**config.mk**
```make
export PLATFORM = asap7
export DESIGN_NAME = mem_port_arbiter
export DESIGN_NICKNAME = d
export VERILOG_FILES = /design/src/rtl/mem_port_arbiter.sv
export SDC_FILE = /design/constraint.sdc
export NUM_CORES = 1
export LEC_CHECK = 0
export ABC_CLOCK_PERIOD_IN_PS = 180
export BUFFER_PORTS_ARGS = -buffer_cell BUFx2_ASAP7_75t_R
export CAP_MARGIN = 5
export CORE_MARGIN = 1
export CORE_UTILIZATION = 28
export CORNER = BC
export CTS_CLUSTER_DIAMETER = 5
export DETAILED_ROUTE_END_ITERATION = 7
export GPL_ROUTABILITY_DRIVEN = 0
export PLACE_DENSITY = 0.89
export RECOVER_POWER = 25
export SYNTH_ARGS = -nofsm -noshare
export SYNTH_HDL_FRONTEND = slang
export SYNTH_SLANG_ARGS = --single-unit
```
**constraint.sdc**
```tcl
# times in ps, capacitances in fF
create_clock -name clk -period 180 [get_ports clk]
set_input_delay 9 -clock clk [delete_from_list [all_inputs] [get_ports clk]]
set_output_delay 9 -clock clk [all_outputs]
set_load 0.5 [all_outputs]
```
**src/rtl/mem_port_arbiter.sv**
```systemverilog
// mem_port_arbiter: shares one memory port between an instruction fetch
// requester and a data load/store requester.
//
// Build option: ARB_STARVE_GUARD_EN
//   When defined, a counter tracks consecutive data grants taken while fetch
//   was waiting. Once that count reaches STARVE_LIMIT, fetch wins the next
//   grant. When the macro is undefined, data always wins over fetch.
//
// Handshake: a request is accepted in the cycle where m_req and m_ready are
// both high in IDLE. That cycle is also the single cycle in which f_gnt or
// d_gnt is high. Requesters hold req and payload stable until their grant,
// so the payload is muxed straight through and never latched. Exactly one
// response (m_rvalid) comes back per accepted request. m_rvalid outside a
// BUSY state is ignored.
module mem_port_arbiter #(
  parameter int AW           = 32,
  parameter int DW           = 32,
  parameter int STARVE_LIMIT = 4
) (
  input  logic          clk,
  input  logic          rst_n,
  input  logic          f_req,
  input  logic [AW-1:0] f_addr,
  input  logic          f_kill,
  output logic          f_gnt,
  output logic          f_rvalid,
  output logic [DW-1:0] f_rdata,
  output logic          f_stall,
  input  logic          d_req,
  input  logic          d_we,
  input  logic [AW-1:0] d_addr,
  input  logic [DW-1:0] d_wdata,
  output logic          d_gnt,
  output logic          d_rvalid,
  output logic [DW-1:0] d_rdata,
  output logic          m_req,
  output logic          m_we,
  output logic [AW-1:0] m_addr,
  output logic [DW-1:0] m_wdata,
  input  logic          m_ready,
  input  logic          m_rvalid,
  input  logic [DW-1:0] m_rdata
);

  typedef enum logic [1:0] {
    IDLE   = 2'd0,
    BUSY_F = 2'd1,
    BUSY_D = 2'd2
  } state_t;

  state_t state;
  logic   kill_q;
  logic   starve_hit;
  logic   pick_f;
  logic   pick_d;
  logic   idle;

`ifdef ARB_STARVE_GUARD_EN
  localparam int CW = $clog2(STARVE_LIMIT + 1);
  logic [CW-1:0] starve_cnt;

  // Count data grants taken while fetch waits; any fetch grant, or a data
  // grant with no fetch pending, starts the count again.
  always_ff @(posedge clk or negedge rst_n) begin
    if (!rst_n) begin
      starve_cnt <= '0;
    end else if (f_gnt) begin
      starve_cnt <= '0;
    end else if (d_gnt) begin
      if (f_req) starve_cnt <= starve_cnt + 1'b1;
      else       starve_cnt <= '0;
    end
  end

  assign starve_hit = (starve_cnt == CW'(STARVE_LIMIT));
`else
  // The limit only matters when the guard is built in.
  localparam int unused_starve_limit = STARVE_LIMIT;
  assign starve_hit = 1'b0;
`endif

  assign idle = (state == IDLE);

  // Select the winner: data by default, fetch when data is absent or fetch
  // has been starved long enough.
  always_comb begin
    pick_f = f_req && (!d_req || starve_hit);
    pick_d = d_req && !pick_f;
  end

  // Drive the memory port straight from the winner. Fetch never writes.
  always_comb begin
    m_req   = rst_n && idle && (pick_f || pick_d);
    m_we    = pick_d ? d_we : 1'b0;
    m_addr  = pick_d ? d_addr : f_addr;
    m_wdata = pick_d ? d_wdata : '0;
  end

  // A grant pulses only in the accept cycle of the memory handshake.
  always_comb begin
    f_gnt = m_req && m_ready && pick_f;
    d_gnt = m_req && m_ready && pick_d;
  end

  // Route the memory response to whoever owns the outstanding transaction.
  // A fetch response is swallowed if a kill arrived at any point while it
  // was in flight, including the response cycle itself.
  always_comb begin
    f_rvalid = rst_n && (state == BUSY_F) && m_rvalid && !kill_q && !f_kill;
    d_rvalid = rst_n && (state == BUSY_D) && m_rvalid;
    f_rdata  = m_rdata;
    d_rdata  = m_rdata;
    f_stall  = f_req && !(f_gnt || f_rvalid);
  end

  // Transaction FSM plus the sticky kill flag for the in-flight fetch.
  always_ff @(posedge clk or negedge rst_n) begin
    if (!rst_n) begin
      state  <= IDLE;
      kill_q <= 1'b0;
    end else begin
      case (state)
        IDLE: begin
          if (f_gnt) begin
            state  <= BUSY_F;
            kill_q <= f_kill;
          end else if (d_gnt) begin
            state  <= BUSY_D;
          end
        end
        BUSY_F: begin
          if (m_rvalid) begin
            state  <= IDLE;
            kill_q <= 1'b0;
          end else if (f_kill) begin
            kill_q <= 1'b1;
          end
        end
        BUSY_D: begin
          if (m_rvalid) state <= IDLE;
        end
        default: begin
          state  <= IDLE;
          kill_q <= 1'b0;
        end
      endcase
    end
  end

endmodule

```
==> flow_metrics.py, run 1 <==
metrics = {
    "run_status": {
        "status": "complete, no violations",
    },
    "global_routing": {
        "grt_pass1_wl_um": 983,
        "grt_util_all_layers": 0.0766,
        "grt_max_degree": 38,
        "grt_pass1_vias": 2045,
        "grt_overflow": 0,
    },
    "clocking": {
        "clkLatencyLatePin_ps": 25,
        "htreeDepth": 1,
        "cts_buffers": 3,
        "cts_num_sinks": 3,
        "cts_tree": "built",
        "clockRootBuffer": "BUFx2",
        "cts_buffer_depth": 2,
        "path_clk_slew_ps": 7,
    },
    "sta": {
        "setup_viol": 0,
        "tns_ps": 0,
        "max_slew.worst_pin.slew_ps": 66.0,
        "worst_slack_ps": 5.92,
        "fin_skew_ps": 0.975,
        "slew_headroom": 0.794,
        "maxSlewViolCount": 0,
        "rsz0062_at_grt": "false",
        "finalHoldViolations": 0,
        "max_freq_mhz": 5740,
        "min_period_ps": 174,
        "fin_crit_sh": 0.967,
    },
    "setup_path": {
        "crit_buf_inv": 2,
        "worstPathMaxFanout": 5,
        "worstPathRequired_ps": 171,
        "startpoint_type": "flop",
        "critPathTopFamily": "simple AND/OR/NAND/NOR gates",
        "cp_cell_sequence": "INVx1 > AND2x2 > AND5x2 > NOR3x1 > BUFx2",
        "slowest_stage": "DFFASRHQNx1",
        "critPathKind": "flop to output pin",
        "reg2regPathDepth": 4,
        "cp.arrival_ps": 165,
        "crit_cells": 5,
        "max_stage_delay_ps": 51,
        "end_kind": "output pin",
    },
    "finish": {
        "synthToLayoutAreaGrowth_pct": 56.2,
        "drive_above_1_share": 0.828,
        "postLayoutCellArea_um2": 26.9,
        "fillers": 340,
        "diodes": 0,
        "nets": 446,
        "instances_no_fill": 365,
    },
    "power_and_ir_drop": {
        "power_density_nw_per_um2": 9080,
        "power.leakage_nw": 17.3,
        "ir_drop_mv": 1.54,
    },
    "placement": {
        "place_inst": 358,
        "portBuffers": 174,
        "pre_cts_ws_ps": 15.8,
        "placed_cell_area_um2": 26.3,
        "hpwl_um": 581,
    },
    "yosys": {
        "avgSynthCellArea_um2": 0.0869,
        "netlist_instances": 198,
        "ys_warn_count": 1,
        "synth_cell_types": 15,
        "yosysSeqAreaShare": 0.0661,
        "syn_area_um2": 17.2,
        "ys_ff_latch": 3,
    },
    "floorplan": {
        "die_h_um": 9.84,
        "row_count": 28,
        "io_pins": 271,
        "die_w_um": 9.84,
        "dieArea_um2": 96.8,
        "initial_core_util": 0.293,
        "core_area_um2": 58.8,
    },
    "routing": {
        "routed_via_density": 5.62,
        "post_drt_wl_per_cell_um": 1.81,
        "drt_iter0_markers": 25,
        "ant_nets": 0,
        "vias": 2052,
        "remaining_drc_errors": 0,
        "routed_wl_um": 659,
        "firstDrtPassIters": 3,
    },
    "flow_run": {
        "drv_cap": 0,
    },
    "min_path": {
        "holdCritPathClass": "input port to asynchronous set/reset pin",
    },
}
-- stage by stage --
step	hold slack, ps	total power, mW	util
after global placement	11.9	0.199	0.448
after floorplan	-7.90	0.132	-
after global routing	6.20	0.255	0.457
after detailed placement	13.0	0.201	0.448
after CTS	5.93	0.245	0.455
final	6.03	0.244	0.457
-- power breakdown --
group / switching (mW) / internal [mW] / leakage, nW / total [mW]
logic: 0.0569 / 0.118 / 16.8 / 0.175
registers: 0.00350 / 0.0229 / 0.320 / 0.0264
clock network: 0.0132 / 0.0290 / 0.174 / 0.0422
total: 0.0736 / 0.170 / 17.3 / 0.244
-- cell usage in the layout, fill, tap and decap left out --
cell / count
BUFx2: 180
TIEHIx1: 3
INVx1: 8
AO32x1: 1
AND4x1: 2
NOR3x1: 1
OA211x2: 1
AND3x1: 1
AND5x2: 1
BUFx3: 4
AO32x2: 1
AO21x1: 34
DFFASRHQNx1: 3
OA21x2: 1
AND3x2: 1
AND2x2: 67
-- worst register-to-register path: cells and delay by family (launching register included) --
family	cells	stage delay (ps)
AOI/OAI and AO/OA	2	36
and+or+nand+nor	2	59
DFF	1	50
-- synthesized netlist by cell type --
| master | n | area (um^2) |
|---|---|---|
| BUFx6f | 1 | 0.146 |
| DFFASRHQNx1 | 3 | 1.14 |
| AND4x1 | 2 | 0.204 |
| NOR3x1 | 1 | 0.160 |
| AND5x2 | 1 | 0.292 |
| TIEHIx1 | 1 | 0.0437 |
| OA211x2 | 1 | 0.117 |
| AO21x1 | 34 | 2.97 |
| AO32x1 | 1 | 0.117 |
| AND3x1 | 2 | 0.175 |
| INVx1 | 8 | 0.350 |
| AND2x2 | 67 | 5.86 |
| BUFx2 | 74 | 5.39 |
| OA21x2 | 1 | 0.102 |
| AO32x2 | 1 | 0.131 |
-- per-layer routing --
layer  GRT usage  up-vias  wire (um)
M3         0.137      210        256
M5        0.0611       27         97
M4        0.0358      154         92
M2         0.138      880        199
M7             0        -          0
M1             -      781          -
M6        0.0154        0         13
-- kinds of logic after synthesis --
| group | synth area share |
|---|---|
| buf+inv | 0.342 |
| simple gates | 0.389 |
| compound gates | 0.200 |
| flops | 0.0661 |
| other cells | 0.00254 |
-- sequential cells by signal, summed over array words and instances, names as in the netlist --
name,cells
state,2
kill_q,1
-- path summary, 6_finish.rpt --
| check | slack [ps] | start | end |
|---|---|---|---|
| min in group clk | 11 | m_rvalid | state[0] |
| max reg2reg | 22 | state[0] | kill_q |
| min | 6 | rst_n | state[0] |
| max in group asynchronous | 161 | rst_n | state[1] |
| min reg2reg | 57 | kill_q | kill_q |
| max | 6 | state[0] | f_stall |
-- repair_timing --
action,in CTS,in global routing
endpoints found under the setup margin,0,1
hold buffers,2,0
setup buffers,0,1
gates resized for setup,0,1
endpoints found under the hold margin,3,0
-- final cells by class --
cell class / count / area, um^2 / area share
multi-input combinational: 111 / 10.1 / 0.378
tie: 3 / 0.131 / 0.00488
clock buffer: 4 / 0.292 / 0.0109
sequential: 3 / 1.14 / 0.0423
tap: 56 / 1.63 / 0.0608
inverter: 8 / 0.350 / 0.0130
timing repair buffer: 180 / 13.2 / 0.491
No activity file was read; power rests on OpenSTA's default activity.
==> inputs of run 2 (changes only) <==
--- a/config.mk
+++ b/config.mk
@@ -8,6 +8,7 @@
 export ABC_CLOCK_PERIOD_IN_PS = 180
 export BUFFER_PORTS_ARGS = -buffer_cell BUFx2_ASAP7_75t_R
 export CAP_MARGIN = 5
+export CORE_ASPECT_RATIO = 1.25
 export CORE_MARGIN = 1
 export CORE_UTILIZATION = 28
 export CORNER = BC
==> run 2 against run 1 <==
Non-clock buffer count is the same; worst hold slack gained 0.77 ps; worst setup slack gained 1.3 ps; combinational power is essentially flat; critical path type unchanged; sequential power is essentially flat.
==> flow_metrics.py, run 2 (same netlist as run 1, synthesis figures left out) <==
metrics = {
    "placement": {
        "placed_cell_area_um2": 26.6,
        "place_inst": 366,
        "hpwl_um": 558,
        "portBuffers": 174,
    },
    "finish": {
        "diodes": 0,
        "nets": 446,
        "reg.largest.list": "state x2, kill_q x1",
        "instances_no_fill": 373,
        "mostFrequentLayoutCells": "180 x BUFx2, 67 x AND2x2, 34 x AO21x1",
        "synthToLayoutAreaGrowth_pct": 57.5,
        "drive_above_1_share": 0.828,
        "largest_reg_flops": 2,
        "regMostFlops": "state",
        "postLayoutCellArea_um2": 27.1,
        "layout_commonest_cell": "BUFx2",
    },
    "sta": {
        "min_period_ps": 173,
        "tns_ps": 0,
        "max_freq_mhz": 5790,
        "rsz0062_at_grt": "false",
        "finalHoldViolations": 0,
        "maxSlewViolCount": 0,
        "slew_headroom": 0.765,
        "setup_viol": 0,
        "max_slew.worst_pin.slew_ps": 75.4,
        "fin_skew_ps": 0.301,
        "fin_crit_sh": 0.960,
    },
    "global_routing": {
        "grt_max_degree": 42,
        "grt_pass1_vias": 2106,
        "grt_util_all_layers": 0.0733,
        "grt_pass1_wl_um": 908,
        "grt_overflow": 0,
    },
    "setup_path": {
        "cp_cell_sequence": "INVx1 > AND2x2 > AND5x2 > NOR3x1 > BUFx2",
        "reg2reg_to": "kill_q",
        "reg2reg_slack_ps": 21,
        "max_stage_delay_ps": 50,
        "critPathCapture": "f_stall",
        "slowest_stage": "DFFASRHQNx1",
        "reg2reg_from": "state[0]",
        "reg2regPathDepth": 4,
        "critPathKind": "flop to output pin",
        "cp-startpoint": "state[0]",
        "worstPathRequired_ps": 171,
        "worstPathMaxFanout": 5,
        "end_kind": "output pin",
        "cp.arrival_ps": 164,
        "startpoint_type": "flop",
    },
    "clocking": {
        "cts_buffers": 3,
        "clockRootBuffer": "BUFx2",
        "cts_buffer_depth": 2,
        "path_clk_slew_ps": 7,
        "htreeDepth": 1,
        "cts_tree": "built",
        "clkLatencyLatePin_ps": 25,
        "cts_num_sinks": 3,
    },
    "floorplan": {
        "core_area_um2": 60.2,
        "die_h_um": 10.8,
        "io_pins": 271,
        "dieArea_um2": 97.0,
        "die_w_um": 9.01,
        "initial_core_util": 0.286,
        "row_count": 32,
    },
    "routing": {
        "vias": 2028,
        "post_drt_wl_per_cell_um": 1.66,
        "firstDrtPassIters": 4,
        "drt_iter0_markers": 15,
        "remaining_drc_errors": 0,
        "routed_via_density": 5.44,
        "routed_wl_um": 620,
        "ant_nets": 0,
    },
    "power_and_ir_drop": {
        "ir_drop_mv": 1.88,
        "power_density_nw_per_um2": 8950,
        "power.leakage_nw": 17.3,
        "p_total_mw": 0.243,
    },
    "flow_run": {
        "drv_cap": 0,
    },
    "min_path": {
        "holdCritPathClass": "input port to asynchronous set/reset pin",
    },
    "run_status": {
        "status": "complete, no violations",
    },
}
[run 2: cell counts in the layout (fill, tap and decap cells not counted)]
Identical to the previous run, type by type.
[run 2: repair_timing]
action,4_1_cts,5_1_grt
setup buffers,0,1
endpoints found under the hold margin,3,0
setup endpoints to repair,0,1
resized for setup,0,1
hold buffers,2,0
[run 2: cell type report]
type | count | area (um^2)
Clock buffer | 4 | 0.292
Fill cell | 331 | 33.1
Inverter | 8 | 0.350
Multi-Input combinational cell | 111 | 10.1
Sequential cell | 3 | 1.14
Tap cell | 64 | 1.87
Tie cell | 3 | 0.131
Timing Repair Buffer | 180 | 13.2
[run 2: how the worst min path moves through the flow]
stage,start,endpoint,slack (ps),cells after the start
2_1_floorplan,rst_n,kill_q,-8,0
3_3_place_gp,rst_n,state[0],12,1
3_5_place_dp,rst_n,state[0],12,1
4_1_cts,rst_n,kill_q,6,3
5_1_grt,rst_n,kill_q,7,3
6_report,rst_n,kill_q,7,3
[run 2: metrics by stage]
stage                     hold WS [ps]  utilization  setup WS [ps]
final                             6.80        0.450           7.18
after global routing              7.26        0.450           4.27
after CTS                         6.32        0.449           2.83
after detailed placement          12.0        0.441           16.2
after global placement            11.7        0.441           21.0
after floorplan                  -7.90            -           22.1
[run 2: metal layers]
metal	global-route usage	wire length, um	part of all wire	vias up
M3	0.134	232	0.37	212
M6	0.00903	8	0.013	0
M5	0.0544	96	0.15	40
M4	0.0503	119	0.19	149
M1	-	-	-	781
M7	0	0	0	-
M2	0.122	163	0.26	846
[run 2: power breakdown]
| group | internal, mW | switching [mW] |
|---|---|---|
| Combinational | 0.118 | 0.0561 |
| Sequential | 0.0229 | 0.00342 |
| Clock | 0.0289 | 0.0129 |
[run 2: critical path, delay by kind of cell (launching register included)]
family	cells	cell delay, ps
buffers and inverters	2	28
flip-flops	1	50
AND/OR/NAND/NOR	3	61
==> inputs of run 3 (changes only) <==
--- a/config.mk
+++ b/config.mk
@@ -5,7 +5,7 @@
 export SDC_FILE = /design/constraint.sdc
 export NUM_CORES = 1
 export LEC_CHECK = 0
-export ABC_CLOCK_PERIOD_IN_PS = 180
+export ABC_CLOCK_PERIOD_IN_PS = 160
 export BUFFER_PORTS_ARGS = -buffer_cell BUFx2_ASAP7_75t_R
 export CAP_MARGIN = 5
 export CORE_ASPECT_RATIO = 1.25
==> constraint.sdc (replaced) <==
# times in ps, capacitances in fF
create_clock -name clk -period 160 [get_ports clk]
set_input_delay 8 -clock clk [delete_from_list [all_inputs] [get_ports clk]]
set_output_delay 8 -clock clk [all_outputs]
set_load 0.5 [all_outputs]
==> run 3 against run 2 <==
The run now ends with setup timing unresolved; power up 17%; cell area up 2.3%; clock-buffer cell count unchanged.
==> flow_metrics.py, run 3 (same netlist as run 1, synthesis figures left out) <==
metrics = {
    "setup_path": {
        "crit_path_frequent_cell": "BUFx3",
        "critPathTopFamily": "simple AND/OR/NAND/NOR gates",
        "cp_cell_sequence": "AND4x1 > AND3x1 > BUFx3 > NOR3x1 > BUFx3",
        "critPathKind": "flop to output pin",
        "worstPathRequired_ps": 152,
        "reg2regPathDepth": 5,
        "startpoint_type": "flop",
        "slowest_stage": "DFFASRHQNx1",
        "reg2reg_from": "state[0]",
        "reg2reg_to": "kill_q",
        "crit_buf_inv": 2,
        "end_kind": "output pin",
        "max_stage_delay_ps": 46,
        "worstPathMaxFanout": 3,
        "cp.arrival_ps": 160,
        "reg2reg_slack_ps": 4,
    },
    "floorplan": {
        "die_h_um": 10.8,
        "initial_core_util": 0.286,
        "dieArea_um2": 97.0,
        "row_count": 32,
        "die_w_um": 9.01,
        "core_area_um2": 60.2,
        "io_pins": 271,
    },
    "routing": {
        "routed_wl_um": 646,
        "post_drt_wl_per_cell_um": 1.71,
        "ant_nets": 0,
        "remaining_drc_errors": 0,
        "vias": 2068,
        "routed_via_density": 5.47,
        "firstDrtPassIters": 2,
        "drt_iter0_markers": 35,
    },
    "run_status": {
        "status": "finished with violations",
        "failed_checks": "setup timing",
    },
    "sta": {
        "tns_ps": -7.75,
        "fin_crit_sh": 1.05,
        "fin_skew_ps": 0.679,
        "rsz0062_at_grt": "true",
        "slew_headroom": 0.763,
        "setup_viol": 1,
        "worst_slack_ps": -7.75,
        "min_period_ps": 168,
        "maxSlewViolCount": 0,
        "max_slew.worst_pin.slew_ps": 75.8,
        "max_freq_mhz": 5960,
        "finalHoldViolations": 0,
    },
    "global_routing": {
        "busiest_layer": "M3",
        "grt_overflow": 0,
        "grt_pass1_vias": 2160,
        "grtUsagem2": 0.119,
        "gr-usage-m3": 0.131,
        "grt_util_all_layers": 0.0766,
        "grt_pass1_wl_um": 939,
        "grt_max_degree": 69,
        "gr-usage-m4": 0.0560,
    },
    "clocking": {
        "cts_buffers": 3,
        "cts_num_sinks": 3,
        "clockRootBuffer": "BUFx2",
        "cts_buffer_depth": 2,
        "clkLatencyLatePin_ps": 26,
        "path_clk_slew_ps": 8,
        "htreeDepth": 1,
        "cts_tree": "built",
    },
    "power_and_ir_drop": {
        "power.leakage_nw": 18.1,
        "p_sw_frac": 0.305,
        "power_density_nw_per_um2": 10200,
        "ir_drop_mv": 1.55,
        "intPower_mw": 0.197,
        "seq_power_share": 0.102,
        "p_clk_frac": 0.174,
        "combPwrFrac": 0.724,
        "p_total_mw": 0.284,
        "p_sw_mw": 0.0866,
    },
    "placement": {
        "place_inst": 367,
        "hpwl_um": 551,
        "pre_cts_ws_ps": 4.81,
        "portBuffers": 174,
    },
    "finish": {
        "instances_no_fill": 378,
        "multiInputGateArea_um2": 10.2,
        "mostFrequentLayoutCells": "178 x BUFx2, 66 x AND2x2, 34 x AO21x1",
        "fillers": 324,
        "seqCellArea_um2": 1.14,
        "regMostFlops": "state",
        "largest_reg_flops": 2,
        "drive_above_1_share": 0.828,
        "layout_commonest_cell": "BUFx2",
        "nets": 451,
        "diodes": 0,
        "synthToLayoutAreaGrowth_pct": 61.2,
        "reg.largest.list": "state x2, kill_q x1",
    },
    "min_path": {
        "holdCritPathClass": "input port to asynchronous set/reset pin",
    },
    "flow_run": {
        "drv_cap": 0,
    },
}
run 3: worst min-delay path: cells and delay by family:
kind                   cells  cell delay [ps]
buffers and inverters      3               44
run 3: routing by layer:
| metal | part of all wire | up-vias | wire, um |
|---|---|---|---|
| M1 | - | 791 | - |
| M7 | 0 | - | 0 |
| M4 | 0.20 | 156 | 126 |
| M5 | 0.17 | 36 | 113 |
| M2 | 0.24 | 858 | 158 |
| M3 | 0.37 | 227 | 239 |
| M6 | 0.012 | 0 | 8 |
run 3: timing repair:
item | CTS | global route
cloned | 0 | 0
setup endpoints to repair | 3 | 2
pin swaps | 5 | 2
endpoints found under the hold margin | 3 | 0
hold buffers | 2 | 0
setup buffers | 4 | 1
resized for setup | 1 | 3
run 3: worst max path at each step:
stage              end  slack (ps)  depth (start not counted)     start
2_1_floorplan   kill_q           2                          5  state[0]
3_5_place_dp    kill_q           5                          4  state[0]
3_3_place_gp    kill_q           8                          4  state[0]
5_1_grt        f_stall         -12                          5  state[0]
4_1_cts        f_stall          -6                          5  state[0]
6_report       f_stall          -8                          5  state[0]
run 3: stage by stage:
stage	util	instance area (um^2)	hold slack (ps)
after CTS	0.457	27.5	4.95
final	0.461	27.7	6.27
after floorplan	-	17.3	-8.90
after detailed placement	0.444	26.7	11.9
after global placement	0.444	26.7	10.9
after global routing	0.461	27.7	4.99
run 3: layout make-up:
type,instances,area share
clock buffers,4,0.0105
inverters,8,0.0126
multi-input cells,111,0.368
flip-flops and latches,3,0.0410
well taps,64,0.0673
tie cells,3,0.00473
repair buffers,185,0.496
run 3: power by group through the flow:
stage	clock [mW]	sequential, mW	combinational, mW
after CTS	0.0488	0.0288	0.204
after detailed placement	0	0.0294	0.198
final	0.0494	0.0289	0.206
after global routing	0.0522	0.0290	0.215
after global placement	0	0.0292	0.196
after floorplan	0	0.0295	0.118
